File: config.mk
export PLATFORM = ihp-sg13g2
export DESIGN_NAME = run_event_monitor
export DESIGN_NICKNAME = d
export VERILOG_FILES = /design/src/rtl/run_event_monitor.sv
export SDC_FILE = /design/constraint.sdc
export NUM_CORES = 1
export LEC_CHECK = 0
export BUFFER_PORTS_ARGS = -buffer_cell sg13g2_buf_2
export CAP_MARGIN = 20
export CORE_MARGIN = 20
export CORE_UTILIZATION = 60
export DETAILED_ROUTE_END_ITERATION = 7
export GPL_TIMING_DRIVEN = 0
export HOLD_SLACK_MARGIN = 0.03
export PLACE_DENSITY = 0.87
export REMOVE_ABC_BUFFERS = 1
export SLEW_MARGIN = 10
export SYNTH_ARGS = -nofsm -noshare
export SYNTH_HDL_FRONTEND = slang
export SYNTH_SLANG_ARGS = --single-unit
File: constraint.sdc
create_clock -name clk -period 1.85 [get_ports clk]
set_clock_uncertainty 0.15 [all_clocks]
set_input_delay 0.0925 -clock clk [delete_from_list [all_inputs] [get_ports clk]]
set_output_delay 0.0925 -clock clk [all_outputs]
set_load 0.02 [all_outputs]
File: src/rtl/run_event_monitor.sv
// run_event_monitor
//   Watches the 4-bit state code of the w-sequence detector FSM. It tracks
//   zero-runs (code 4) and one-runs (code 8) and measures how long each one
//   lasts. It counts run entries and flags illegal codes (9..15). For every
//   completed run it posts one {type, length} record to a single-entry
//   valid/ready slot.
//
// Ports
//   clk, reset      single clock; synchronous active-high reset
//   z_in            detector state code, registered once into z_q
//   clear           clears zero_count, one_count, evt_ovf, err_illegal
//   zero_run        current (pipelined) code is 4
//   one_run         current (pipelined) code is 8
//   zero_pulse      one-cycle pulse on entry to a zero-run
//   one_pulse       one-cycle pulse on entry to a one-run
//   zero_count      saturating count of zero-run entries
//   one_count       saturating count of one-run entries
//   evt_valid       record held in the slot
//   evt_ready       consumer ready
//   evt_type        0 = zero-run, 1 = one-run
//   evt_len         run length in cycles, saturating
//   evt_ovf         sticky: a record was dropped because the slot was busy
//   err_illegal     sticky: an illegal code was seen
//   mon_state       debug view of the monitor FSM (0 idle, 1 run0, 2 run1)
//
// Handshake: a record transfers on any edge where evt_valid && evt_ready.
// While evt_valid is high and evt_ready is low, evt_type and evt_len hold.
// A new record posted on the same edge as a transfer replaces the one that
// is leaving.
module run_event_monitor #(
  parameter int CNT_W = 8,
  parameter int LEN_W = 8
) (
  input  logic             clk,
  input  logic             reset,
  input  logic [3:0]       z_in,
  input  logic             clear,
  output logic             zero_run,
  output logic             one_run,
  output logic             zero_pulse,
  output logic             one_pulse,
  output logic [CNT_W-1:0] zero_count,
  output logic [CNT_W-1:0] one_count,
  output logic             evt_valid,
  input  logic             evt_ready,
  output logic             evt_type,
  output logic [LEN_W-1:0] evt_len,
  output logic             evt_ovf,
  output logic             err_illegal,
  output logic [1:0]       mon_state
);

  typedef enum logic [1:0] {
    M_IDLE = 2'd0,
    M_RUN0 = 2'd1,
    M_RUN1 = 2'd2
  } mon_state_t;

  localparam logic [CNT_W-1:0] CNT_MAX = {CNT_W{1'b1}};
  localparam logic [LEN_W-1:0] LEN_MAX = {LEN_W{1'b1}};

  mon_state_t       state, state_n;
  logic [3:0]       z_q;
  logic [LEN_W-1:0] run_len;
  logic             enter0, enter1, post, post_type, illegal;

  assign mon_state = state;

  // Next state and run bookkeeping. Any code other than the current run's
  // own code ends that run. An illegal code falls out to M_IDLE here too,
  // because it is neither 4 nor 8.
  always_comb begin
    state_n   = state;
    enter0    = 1'b0;
    enter1    = 1'b0;
    post      = 1'b0;
    post_type = 1'b0;
    illegal   = (z_q > 4'd8);
    case (state)
      M_IDLE: begin
        if (z_q == 4'd4) begin
          state_n = M_RUN0;
          enter0  = 1'b1;
        end else if (z_q == 4'd8) begin
          state_n = M_RUN1;
          enter1  = 1'b1;
        end
      end
      M_RUN0: begin
        if (z_q != 4'd4) begin
          post      = 1'b1;
          post_type = 1'b0;
          if (z_q == 4'd8) begin
            state_n = M_RUN1;
            enter1  = 1'b1;
          end else begin
            state_n = M_IDLE;
          end
        end
      end
      M_RUN1: begin
        if (z_q != 4'd8) begin
          post      = 1'b1;
          post_type = 1'b1;
          if (z_q == 4'd4) begin
            state_n = M_RUN0;
            enter0  = 1'b1;
          end else begin
            state_n = M_IDLE;
          end
        end
      end
      default: state_n = M_IDLE;
    endcase
  end

  always_ff @(posedge clk) begin
    if (reset) begin
      state <= M_IDLE;
    end else begin
      state <= state_n;
    end
  end

  always_ff @(posedge clk) begin
    if (reset) begin
      z_q         <= '0;
      run_len     <= '0;
      zero_run    <= 1'b0;
      one_run     <= 1'b0;
      zero_pulse  <= 1'b0;
      one_pulse   <= 1'b0;
      zero_count  <= '0;
      one_count   <= '0;
      evt_valid   <= 1'b0;
      evt_type    <= 1'b0;
      evt_len     <= '0;
      evt_ovf     <= 1'b0;
      err_illegal <= 1'b0;
    end else begin
      z_q        <= z_in;
      zero_run   <= (state_n == M_RUN0);
      one_run    <= (state_n == M_RUN1);
      zero_pulse <= enter0;
      one_pulse  <= enter1;

      if (enter0 || enter1) begin
        run_len <= {{(LEN_W-1){1'b0}}, 1'b1};
      end else if (state_n == M_IDLE) begin
        run_len <= '0;
      end else if (run_len != LEN_MAX) begin
        run_len <= run_len + 1'b1;
      end

      // The slot can take a new record if it is empty or is being drained
      // on this same edge.
      if (post) begin
        if (!evt_valid || evt_ready) begin
          evt_valid <= 1'b1;
          evt_type  <= post_type;
          evt_len   <= run_len;
        end else begin
          evt_ovf <= 1'b1;
        end
      end else if (evt_valid && evt_ready) begin
        evt_valid <= 1'b0;
      end

      if (enter0 && zero_count != CNT_MAX) zero_count <= zero_count + 1'b1;
      if (enter1 && one_count != CNT_MAX)  one_count  <= one_count + 1'b1;
      if (illegal) err_illegal <= 1'b1;

      // clear comes last, so it wins over any increment or flag set on the
      // same edge.
      if (clear) begin
        zero_count  <= '0;
        one_count   <= '0;
        evt_ovf     <= 1'b0;
        err_illegal <= 1'b0;
      end
    end
  end

endmodule
File: ihp-sg13g2_excerpts/config.mk
# Excerpt of ihp-sg13g2/config.mk
# The design's config.mk overrides what is set with ?=.
export DONT_USE_CELLS += \
sg13g2_lgcp_1 \
sg13g2_sighold \
sg13g2_slgcp_1 \
sg13g2_dfrbp_2
export MIN_ROUTING_LAYER    ?= Metal2
export MAX_ROUTING_LAYER    ?= Metal5
File: ihp-sg13g2_excerpts/tech.lef
# Excerpt of ihp-sg13g2/lef/sg13g2_tech.lef
LAYER Metal2
  TYPE ROUTING ;
  DIRECTION VERTICAL ;
  PITCH 0.48 ;
  WIDTH 0.20 ;
END Metal2
LAYER Metal3
  TYPE ROUTING ;
  DIRECTION HORIZONTAL ;
  PITCH 0.42 ;
  WIDTH 0.20 ;
END Metal3
LAYER Metal4
  TYPE ROUTING ;
  DIRECTION VERTICAL ;
  PITCH 0.48 ;
  WIDTH 0.20 ;
END Metal4
LAYER Metal5
  TYPE ROUTING ;
  DIRECTION HORIZONTAL ;
  PITCH 0.42 ;
  WIDTH 0.20 ;
END Metal5
# Excerpt of ihp-sg13g2/lef/sg13g2_stdcell.lef
SITE CoreSite
  CLASS CORE ;
  SIZE 0.48 BY 3.78 ;
END CoreSite
File: ihp-sg13g2_excerpts/setRC.tcl
# Excerpt of ihp-sg13g2/setRC.tcl
# kohm/um and pF/um, for estimates until the routed wires are extracted.
set_layer_rc -layer Metal2 -resistance 2.53519E-03 -capacitance 1.69121E-04
set_layer_rc -layer Metal3 -resistance 1.54329E-03 -capacitance 1.82832E-04
set_layer_rc -layer Metal4 -resistance 6.31424E-04 -capacitance 1.66454E-04
set_layer_rc -layer Metal5 -resistance 6.84051E-04 -capacitance 8.57431E-05
set_wire_rc -signal -resistance 2.07259E-03 -capacitance 1.73072E-04
set_wire_rc -clock -resistance 2.48603E-03 -capacitance 1.44812E-04
File: ihp-sg13g2_excerpts/cells.lib
/* An excerpt, not the whole library; the values are those that the flow read. It holds, for a
   selection of cell families, the type with the most total area after synthesis. Some cells of the
   worst setup path after layout are included. Delay tables are given for some arcs of that path,
   cut to the rows and columns near its slews and loads. Where several tables fit an arc's edges,
   the slowest sets its delay; tables that set no delay on this path are left out. Further tables
   are examples, with their first few index points only. Other cells, attributes and tables are
   omitted. */
/* ihp-sg13g2/lib/sg13g2_stdcell_typ_1p20V_25C.lib */
library (sg13g2_stdcell_typ_1p20V_25C) {
  delay_model : table_lookup;
  capacitive_load_unit (1,pf);
  leakage_power_unit : "1pW";
  time_unit : "1ns";
  voltage_unit : "1V";
  nom_temperature : 25;
  nom_voltage : 1.2;
  operating_conditions (sg13g2_stdcell_typ_1p20V_25C) {
    process : 1;
    temperature : 25;
    voltage : 1.2;
  }
  lu_table_template (TIMING_DELAY_7x7ds1) {
    variable_1 : input_net_transition;
    variable_2 : total_output_net_capacitance;
  }
  power_lut_template (passive_POWER_7x1ds1) {
    variable_1 : input_transition_time;
  }
  cell (sg13g2_a21oi_1) {
    area : 9.072;
    cell_leakage_power : 114.477;
    pin (Y) {
      direction : "output";
      function : "!((A1*A2)+B1)";
      timing () {
        related_pin : "A2";
        timing_sense : negative_unate;
        timing_type : combinational;
        cell_rise (TIMING_DELAY_7x7ds1) {
          index_1 ("0.0186, 0.0966");
          index_2 ("0.001, 0.0234, 0.039");
          values ( \
            "0.0549455, 0.186451, 0.276798", \
            "0.0831245, 0.219637, 0.310125" \
          );
        }
      }
    }
    pin (A1) {
      direction : "input";
      capacitance : 0.00301392;
      rise_capacitance : 0.00298592;
      fall_capacitance : 0.00304192;
    }
    pin (A2) {
      direction : "input";
      capacitance : 0.00304949;
      rise_capacitance : 0.00309582;
      fall_capacitance : 0.00300316;
    }
    pin (B1) {
      direction : "input";
      capacitance : 0.00287829;
      rise_capacitance : 0.0029488;
      fall_capacitance : 0.00280779;
    }
  }
  cell (sg13g2_buf_1) {
    area : 7.2576;
    pin (X) {
      direction : "output";
      function : "A";
      timing () {
        related_pin : "A";
        timing_sense : positive_unate;
        timing_type : combinational;
        cell_rise (TIMING_DELAY_7x7ds1) {
          index_1 ("0.0186, 0.0966, 0.174, 0.3294");
          index_2 ("0.0234, 0.039, 0.0648, 0.108");
          values ( \
            "0.115315, 0.158891, 0.230819, 0.350969", \
            "0.149228, 0.192875, 0.26469, 0.385024", \
            "0.170779, 0.214343, 0.286279, 0.406452", \
            "0.202704, 0.246186, 0.317797, 0.437829" \
          );
        }
      }
    }
    pin (A) {
      direction : "input";
      capacitance : 0.00226339;
      rise_capacitance : 0.00229273;
      fall_capacitance : 0.00223405;
    }
  }
  cell (sg13g2_dfrbpq_1) {
    area : 48.9888;
    cell_leakage_power : 510.516;
    pin (Q) {
      direction : "output";
      function : "IQ";
      timing () {
        related_pin : "CLK";
        timing_sense : non_unate;
        timing_type : rising_edge;
        cell_rise (TIMING_DELAY_7x7ds1) {
          index_1 ("0.0186, 0.0966");
          index_2 ("0.001, 0.0234");
          values ( \
            "0.156312, 0.221556", \
            "0.193883, 0.259702" \
          );
        }
      }
    }
    pin (CLK) {
      direction : "input";
      capacitance : 0.00276968;
      rise_capacitance : 0.00296935;
      fall_capacitance : 0.00253673;
      internal_power () {
        rise_power (passive_POWER_7x1ds1) {
          index_1 ("0.0186, 0.0966");
          values ( \
            "0.0110468, 0.0106605" \
          );
        }
      }
    }
    pin (D) {
      direction : "input";
      capacitance : 0.00141962;
      rise_capacitance : 0.00140953;
      fall_capacitance : 0.00142972;
    }
    pin (RESET_B) {
      direction : "input";
      capacitance : 0.00508666;
      rise_capacitance : 0.00509659;
      fall_capacitance : 0.00507838;
    }
    ff (IQ,IQN) {
      clear : "RESET_B'";
      clocked_on : "CLK";
      next_state : "D";
    }
  }
  cell (sg13g2_mux2_1) {
    area : 18.144;
    cell_leakage_power : 246.339;
    pin (X) {
      direction : "output";
      function : "(!S*A0)+(S*A1)";
      timing () {
        related_pin : "S";
        timing_sense : negative_unate;
        timing_type : combinational;
        when : "(A0 * !A1)";
        cell_fall (TIMING_DELAY_7x7ds1) {
          index_1 ("0.174, 0.3294");
          index_2 ("0.001, 0.0234");
          values ( \
            "0.193266, 0.259153", \
            "0.223782, 0.289763" \
          );
        }
      }
    }
    pin (A0) {
      direction : "input";
      capacitance : 0.00278055;
      rise_capacitance : 0.00282301;
      fall_capacitance : 0.00273808;
    }
    pin (A1) {
      direction : "input";
      capacitance : 0.00288461;
      rise_capacitance : 0.0029269;
      fall_capacitance : 0.00284232;
    }
    pin (S) {
      direction : "input";
      capacitance : 0.00505031;
      rise_capacitance : 0.00509659;
      fall_capacitance : 0.00500403;
    }
  }
  cell (sg13g2_nand2_1) {
    area : 7.2576;
    cell_leakage_power : 81.2456;
    pin (Y) {
      direction : "output";
      function : "!(A*B)";
    }
    pin (A) {
      direction : "input";
      capacitance : 0.00288593;
      rise_capacitance : 0.00292764;
      fall_capacitance : 0.00284422;
    }
    pin (B) {
      direction : "input";
      capacitance : 0.00297812;
      rise_capacitance : 0.00309603;
      fall_capacitance : 0.0028602;
    }
  }
  cell (sg13g2_nor2b_1) {
    area : 9.072;
    cell_leakage_power : 130.258;
    pin (Y) {
      direction : "output";
      function : "!(A+!B_N)";
    }
    pin (A) {
      direction : "input";
      capacitance : 0.00292348;
      rise_capacitance : 0.00299738;
      fall_capacitance : 0.00284958;
    }
    pin (B_N) {
      direction : "input";
      capacitance : 0.00226593;
      rise_capacitance : 0.00229613;
      fall_capacitance : 0.00223574;
    }
  }
  cell (sg13g2_o21ai_1) {
    area : 9.072;
    pin (Y) {
      direction : "output";
      function : "!((A1+A2)*B1)";
      timing () {
        related_pin : "A1";
        timing_sense : negative_unate;
        timing_type : combinational;
        cell_fall (TIMING_DELAY_7x7ds1) {
          index_1 ("0.0186, 0.0966, 0.174, 0.3294");
          index_2 ("0.001, 0.0234, 0.039");
          values ( \
            "0.0463427, 0.141384, 0.206096", \
            "0.0732122, 0.176555, 0.241735", \
            "0.089886, 0.206298, 0.274053", \
            "0.11147, 0.254549, 0.329951" \
          );
        }
      }
    }
    pin (A1) {
      direction : "input";
      capacitance : 0.00337155;
      rise_capacitance : 0.00346418;
      fall_capacitance : 0.00327892;
    }
    pin (A2) {
      direction : "input";
      capacitance : 0.0033406;
      rise_capacitance : 0.00352754;
      fall_capacitance : 0.00315366;
    }
    pin (B1) {
      direction : "input";
      capacitance : 0.00320963;
      rise_capacitance : 0.00329962;
      fall_capacitance : 0.00311964;
    }
  }
}
# ---- Word level (Yosys, flattened, before mapping)
# Index checks and enable logic that the tools add are counted.
dict set report op_classes {
  add_sub_neg 3
  n_bitwise 1
  reduce_logical 15
  magnitude_cmp 1
  eq_ne 12
  mux 24
}
# operator n
set op_table {}
lappend op_table {{$add A8 B1 Y8 const B} 3}
lappend op_table {{$ne A8 B8 Y1 const B} 3}
lappend op_table {{$mux W1} 15}
lappend op_table {{$mux W2} 5}
lappend op_table {{$pmux W1 S2} 3}
lappend op_table {{$pmux W2 S3} 1}
lappend op_table {{$reduce_and A2 Y1} 3}
lappend op_table {{$eq A2 B1 Y1 const B} 2}
lappend op_table {{$eq A2 B2 Y1 const B} 2}
lappend op_table {{$eq A4 B3 Y1 const B} 1}
lappend op_table {{$eq A4 B4 Y1 const B} 1}
lappend op_table {{$gt A4 B4 Y1 const B} 1}
lappend op_table {{$logic_not A2 Y1} 2}
lappend op_table {{$ne A4 B3 Y1 const B} 1}
lappend op_table {{$ne A4 B4 Y1 const B} 1}
lappend op_table {{$logic_and A1 B1 Y1} 3}
lappend op_table {{$reduce_bool A3 Y1} 1}
lappend op_table {{$reduce_or A3 Y1} 1}
lappend op_table {{$logic_or A1 B1 Y1} 2}
lappend op_table {{$ne A2 B1 Y1 const B} 1}
lappend op_table {{$reduce_bool A2 Y1} 1}
lappend op_table {{$reduce_or A2 Y1} 1}
lappend op_table {{$logic_not A1 Y1} 1}
lappend op_table {{$not A1 Y1} 1}
dict set report totals {
  reg_bits 46
  in_bits 8
}

# ---- Longest topological paths before layout
dict set report depth {
  word_depth 7
  ltp_mapped 6
  mapped_depth_nobuf 4
}

# ---- Least setup slack after synthesis
# No wires, ideal clock.
dict set report synth_path {
  path_kind {flip-flop to flip-flop}
  from {reg zero_count[0]}
  to {reg zero_count[1]}
  stages_incl_launch_ff 5
  path_slack_ps 611
  setup_time_ps 122
  t_arrival_ps 968
  required_ps 1578
  cell_sequence {dfrbpq_1 > nand4_1 > nor3_1 > nand3b_1 > mux2_1}
}
dict set report synth_via {
  elab_chain_len 2
  word_cells_on_any_way 3
}
# item line
set synth_rtl {}
lappend synth_rtl {{from (decl)} 42} ;# output logic [CNT_W-1:0] zero_count,
lappend synth_rtl {{from (signal assigned)} 169} ;# if (enter0 && zero_count != CNT_MAX) zero_count <= zero_count + 1'b1;
lappend synth_rtl {{branches (longest 2 deep; another with $add A8 B1 Y8)} --}
# Parallel ways; which one is timed is not known.
# A chain may end at the register's enable or synchronous reset.

# ---- Worst setup path after layout
dict set report layout_path {
  from {reg state[0], in the netlist mon_state[0]}
  to {reg evt_len[4]}
}
dict set report layout_via {
  elab_chain_len 3
  word_cells_on_any_way 4
}
# item line
set layout_rtl {}
lappend layout_rtl {{from (decl)} 62} ;# mon_state_t state, state_n;
lappend layout_rtl {{from (signal assigned)} 121} ;# state <= state_n;
lappend layout_rtl {{$eq A2 B2 Y1 or $eq A2 B1 Y1 (tied branches)} 79} ;# case (state)
lappend layout_rtl {{$pmux W1 S2 *} 79}
lappend layout_rtl {{$reduce_and A2 Y1 (no source line) *} --}
lappend layout_rtl {{to (signal assigned)} 161} ;# evt_len <= run_len;
lappend layout_rtl {{to (decl)} 47} ;# output logic [LEN_W-1:0] evt_len,
# Mark *: on every way between the ends. The rest lies on a longest branch, timed or not.

# ---- The excerpt's cells in the synthesized netlist
# lib_cell n area_um2
set synth_cells_by_type {}
lappend synth_cells_by_type {dfrbpq_1 44 2155.5}
lappend synth_cells_by_type {mux2_1 17 308.4}
lappend synth_cells_by_type {nor2b_1 24 217.7}
lappend synth_cells_by_type {a21oi_1 19 172.4}
lappend synth_cells_by_type {nand2_1 13 94.3}
lappend synth_cells_by_type {o21ai_1 8 72.6}
lappend synth_cells_by_type {buf_1 9 65.3}
lappend synth_cells_by_type {{types not in the excerpt (21)} 95 916.3}
lappend synth_cells_by_type {total 229 4002.6}

# ---- Slew, load and delay along the final worst setup path
# Loads are pin plus wire capacitance. Wire resistance can move a delay away from a plain table lookup.
dict set report layout_launch {
  path_kind {flip-flop to flip-flop}
  launch_clock_arrival_ns 0.2232
}
# lib_cell arc edges wire_delay_in_ns input_slew_ns output_load_pF cell_delay_ns out_arrival_ns
set layout_path_arcs {}
lappend layout_path_arcs {dfrbpq_1 {CLK to Q} {rise to rise} 0.0000 0.0429 0.0232 0.2326 0.4558}
lappend layout_path_arcs {buf_1 {A to X} {rise to rise} 0.0001 0.1002 0.0370 0.1879 0.6438}
lappend layout_path_arcs {o21ai_1 {A1 to Y} {rise to fall} 0.0007 0.1563 0.0041 0.1016 0.7460}
lappend layout_path_arcs {a21oi_1 {A2 to Y} {fall to rise} 0.0000 0.0579 0.0171 0.1655 0.9116}
lappend layout_path_arcs {buf_1 {A to X} {rise to rise} 0.0002 0.1655 0.0576 0.2630 1.1748}
lappend layout_path_arcs {mux2_1 {S to X} {rise to fall} 0.0014 0.2390 0.0060 0.2208 1.3969}
dict set report layout_capture {
  t_arrival_ns 1.3970
  required_ns 1.8059
  path_slack_ns 0.4090
}

==> flow_metrics.env <==
export IMPL_fin_util_pct=80.3
export IMPL_setup_tns_ps=0
export IMPL_cp_arrival_ps=1400
export IMPL_drt_iter0_drc=58
export IMPL_first_global_vias=1825
export IMPL_pre_cts_ws_ps=406
export IMPL_area_delta_synth_final_pct=23.0
export IMPL_post_route_drc_count=0
export IMPL_period_share_pct=77.9
export IMPL_cts_resized=0
export IMPL_vias=1746
export IMPL_post_synth_top_count_cell="dfrbpq_1"
export IMPL_via_per_inst=5.29
export IMPL_post_cts_setup_buffer_count=0
export IMPL_status="completed"
export IMPL_gr_total_overflow=0
export IMPL_fmax_ghz=0.694
export IMPL_fp_dieW_um=122
export IMPL_cp_start_kind="flip-flop"
export IMPL_grt_pass1_wl_um=11500
export IMPL_initial_utilization_pct=65.3
export IMPL_syn_area_sq_mm=0.00400
export IMPL_synthSimpleGateAreaFrac_pct=27.3
export IMPL_cts_sinks=44
export IMPL_maxCapViolations=0
export IMPL_fp_coreArea_sq_mm=0.00613
export IMPL_slew_viol_final=0
export IMPL_wl_per_cell_um=21.4
export IMPL_netlist_top_cells_area="dfrbpq_1 (54%), mux2_1 (7.7%), nor2b_1 (5.4%)"
export IMPL_ys_flop_type="dfrbpq_1"
export IMPL_final_cell_area_sq_mm=0.00492
export IMPL_synth_common_cells="dfrbpq_1 (44), nor2b_1 (24), a21oi_1 (19), nor2_1 (18)"
export IMPL_slew_limit_headroom_pct=86.2
export IMPL_finalHoldViolations=0
export IMPL_yosys_warnings=1
export IMPL_cts_buffers=9
export IMPL_hold_path_class="primary input to flip-flop"
export IMPL_ant_nets=0
export IMPL_syn_inst=229
export IMPL_synth_compound_gate_area_share_pct=6.84
export IMPL_wirelength_um=7050
export IMPL_yosys_area_top_type_share_pct=53.9
export IMPL_clk_pin_slew_ps=40
export IMPL_io_buffers=41
export IMPL_cp_end_kind="flip-flop"
export IMPL_synthXorXnorAreaFrac_pct=0.363
export IMPL_synth_mux_area_share_pct=7.71
export IMPL_placed_cell_area_sq_mm=0.00466
export IMPL_synth_comb_area_leader="simple AND/OR/NAND/NOR gates"
export IMPL_irDropWorstVdd_mv=3.49
export IMPL_ys_ff_latch=44
export IMPL_drv_fanout=0
export IMPL_yosysTopAreaCell="dfrbpq_1"
export IMPL_cp_max_fo=8
export IMPL_io_pin_count=42
export IMPL_worst_slack_ps=409
export IMPL_final_cells=330
export IMPL_worst_pin_slew_ps=347
export IMPL_synth_cell_types=28
export IMPL_clock_root_buffer="buf_4"
export IMPL_cts_tree="done"
export IMPL_required_ps=1810
export IMPL_insertion_delay_ps=230
export IMPL_worstSetupPathType="flip-flop to flip-flop"
export IMPL_total_leakage_power_nw=101
export IMPL_avgSynthCellArea_sq_um=17.5
export IMPL_cts_buffer_depth=2
export IMPL_cts_max_level=3
export IMPL_antenna_cells=0
export IMPL_track_usage_pct=7.15
export IMPL_rsz0062_at_grt="no"
export IMPL_p_per_area_mw_per_mm2=362
export IMPL_grt_max_degree=9
export IMPL_drive_gt1_share_pct=16.4
export IMPL_dieArea_sq_mm=0.0148
export IMPL_die_y_um=122
export IMPL_num_tap_cells=0
export IMPL_ys_seq_area_share_pct=53.9
export IMPL_row_count=20
export IMPL_layout_min_cycle_time_ps=1440
export IMPL_dpl_hpwl_um=5410
export IMPL_antenna_found_initial=0
export IMPL_gp_congestion=0.512
export IMPL_dr_pass1_iters=4
export IMPL_finalSetupViolCount=0
export IMPL_dp_cells=310
export IMPL_nNetsFinal=336
cells by family (layout without fill, tap and decap cells):
family	Yosys count	in the layout
AND/OR/NAND/NOR	115	115
flip-flops	44	44
AO/OA/AOI/OAI	29	29
buffers and inverters	22	80
multiplexers	17	17
other	1	44
XOR/XNOR	1	1
metal layers:
| metal | global-route usage [%] | wire length (um) | vias up |
|---|---|---|---|
| Metal4 | 0 | 65 | 0 |
| Metal5 | 0 | 0 | - |
| Metal2 | 18.9 | 3960 | 751 |
| Metal1 | - | - | 974 |
| Metal3 | 10.7 | 3020 | 21 |
placed cells by master, fill, tap and decap left out, drive strengths merged, types with 13 or more instances in the layout:
cell,count
inv,13
nor3,19
nand2,13
nor2,18
buf,60
nor2b,24
mux2,17
tiehi,44
dfrbpq,44
a21oi,19
final cells by class:
class                      instances  area, sq um
clock inverter                     4         21.8
multi-input combinational        162         1690
sequential                        44         2160
clock buffer                       9          131
tie                               44          319
timing repair buffer              58          559
fill                             259         1210
inverter                           9         49.0
sequential cells by signal (all words and copies together), names as in the netlist:
name / flops
zero_pulse: 1
evt_len: 8
one_count: 8
z_q: 4
run_len: 8
err_illegal: 1
one_pulse: 1
evt_valid: 1
evt_ovf: 1
zero_count: 8
mon_state: 2
evt_type: 1
per-stage QoR:
stage / hold WS, ps / total power, mW
4_1_cts: 60.6 / 1.79
3_5_place_dp: 101 / 1.40
6_report: 70.2 / 1.78
3_3_place_gp: 95.7 / 1.39
2_1_floorplan: -4.78 / 1.37
5_1_grt: 65.2 / 1.84
power by group:
group / internal (mW) / switching, mW / total [mW]
sequential: 1.30 / 0.00623 / 1.30
clock: 0.185 / 0.205 / 0.390
combinational: 0.0370 / 0.0509 / 0.0879
total: 1.52 / 0.262 / 1.78
worst paths after layout:
kind	start	to	slack, ps	cells past startpoint
max	mon_state[0]	evt_len[4]	410	5
min	reset	z_q[3]	70	3
max reg2reg	mon_state[0]	evt_len[4]	410	5
min reg2reg	err_illegal	err_illegal	140	2
timing repair:
action,CTS,global route
setup endpoints to repair,0,0
hold endpoints to repair,7,0
hold buffers,7,0
worst max-delay path, stage by stage, from the launching register on:
cell and delay, ps:
dfrbpq_1 230, buf_1 190, o21ai_1 100, a21oi_1 170
buf_1 260, mux2_1 220
Note: power is estimated with default switching activity, not from simulation.
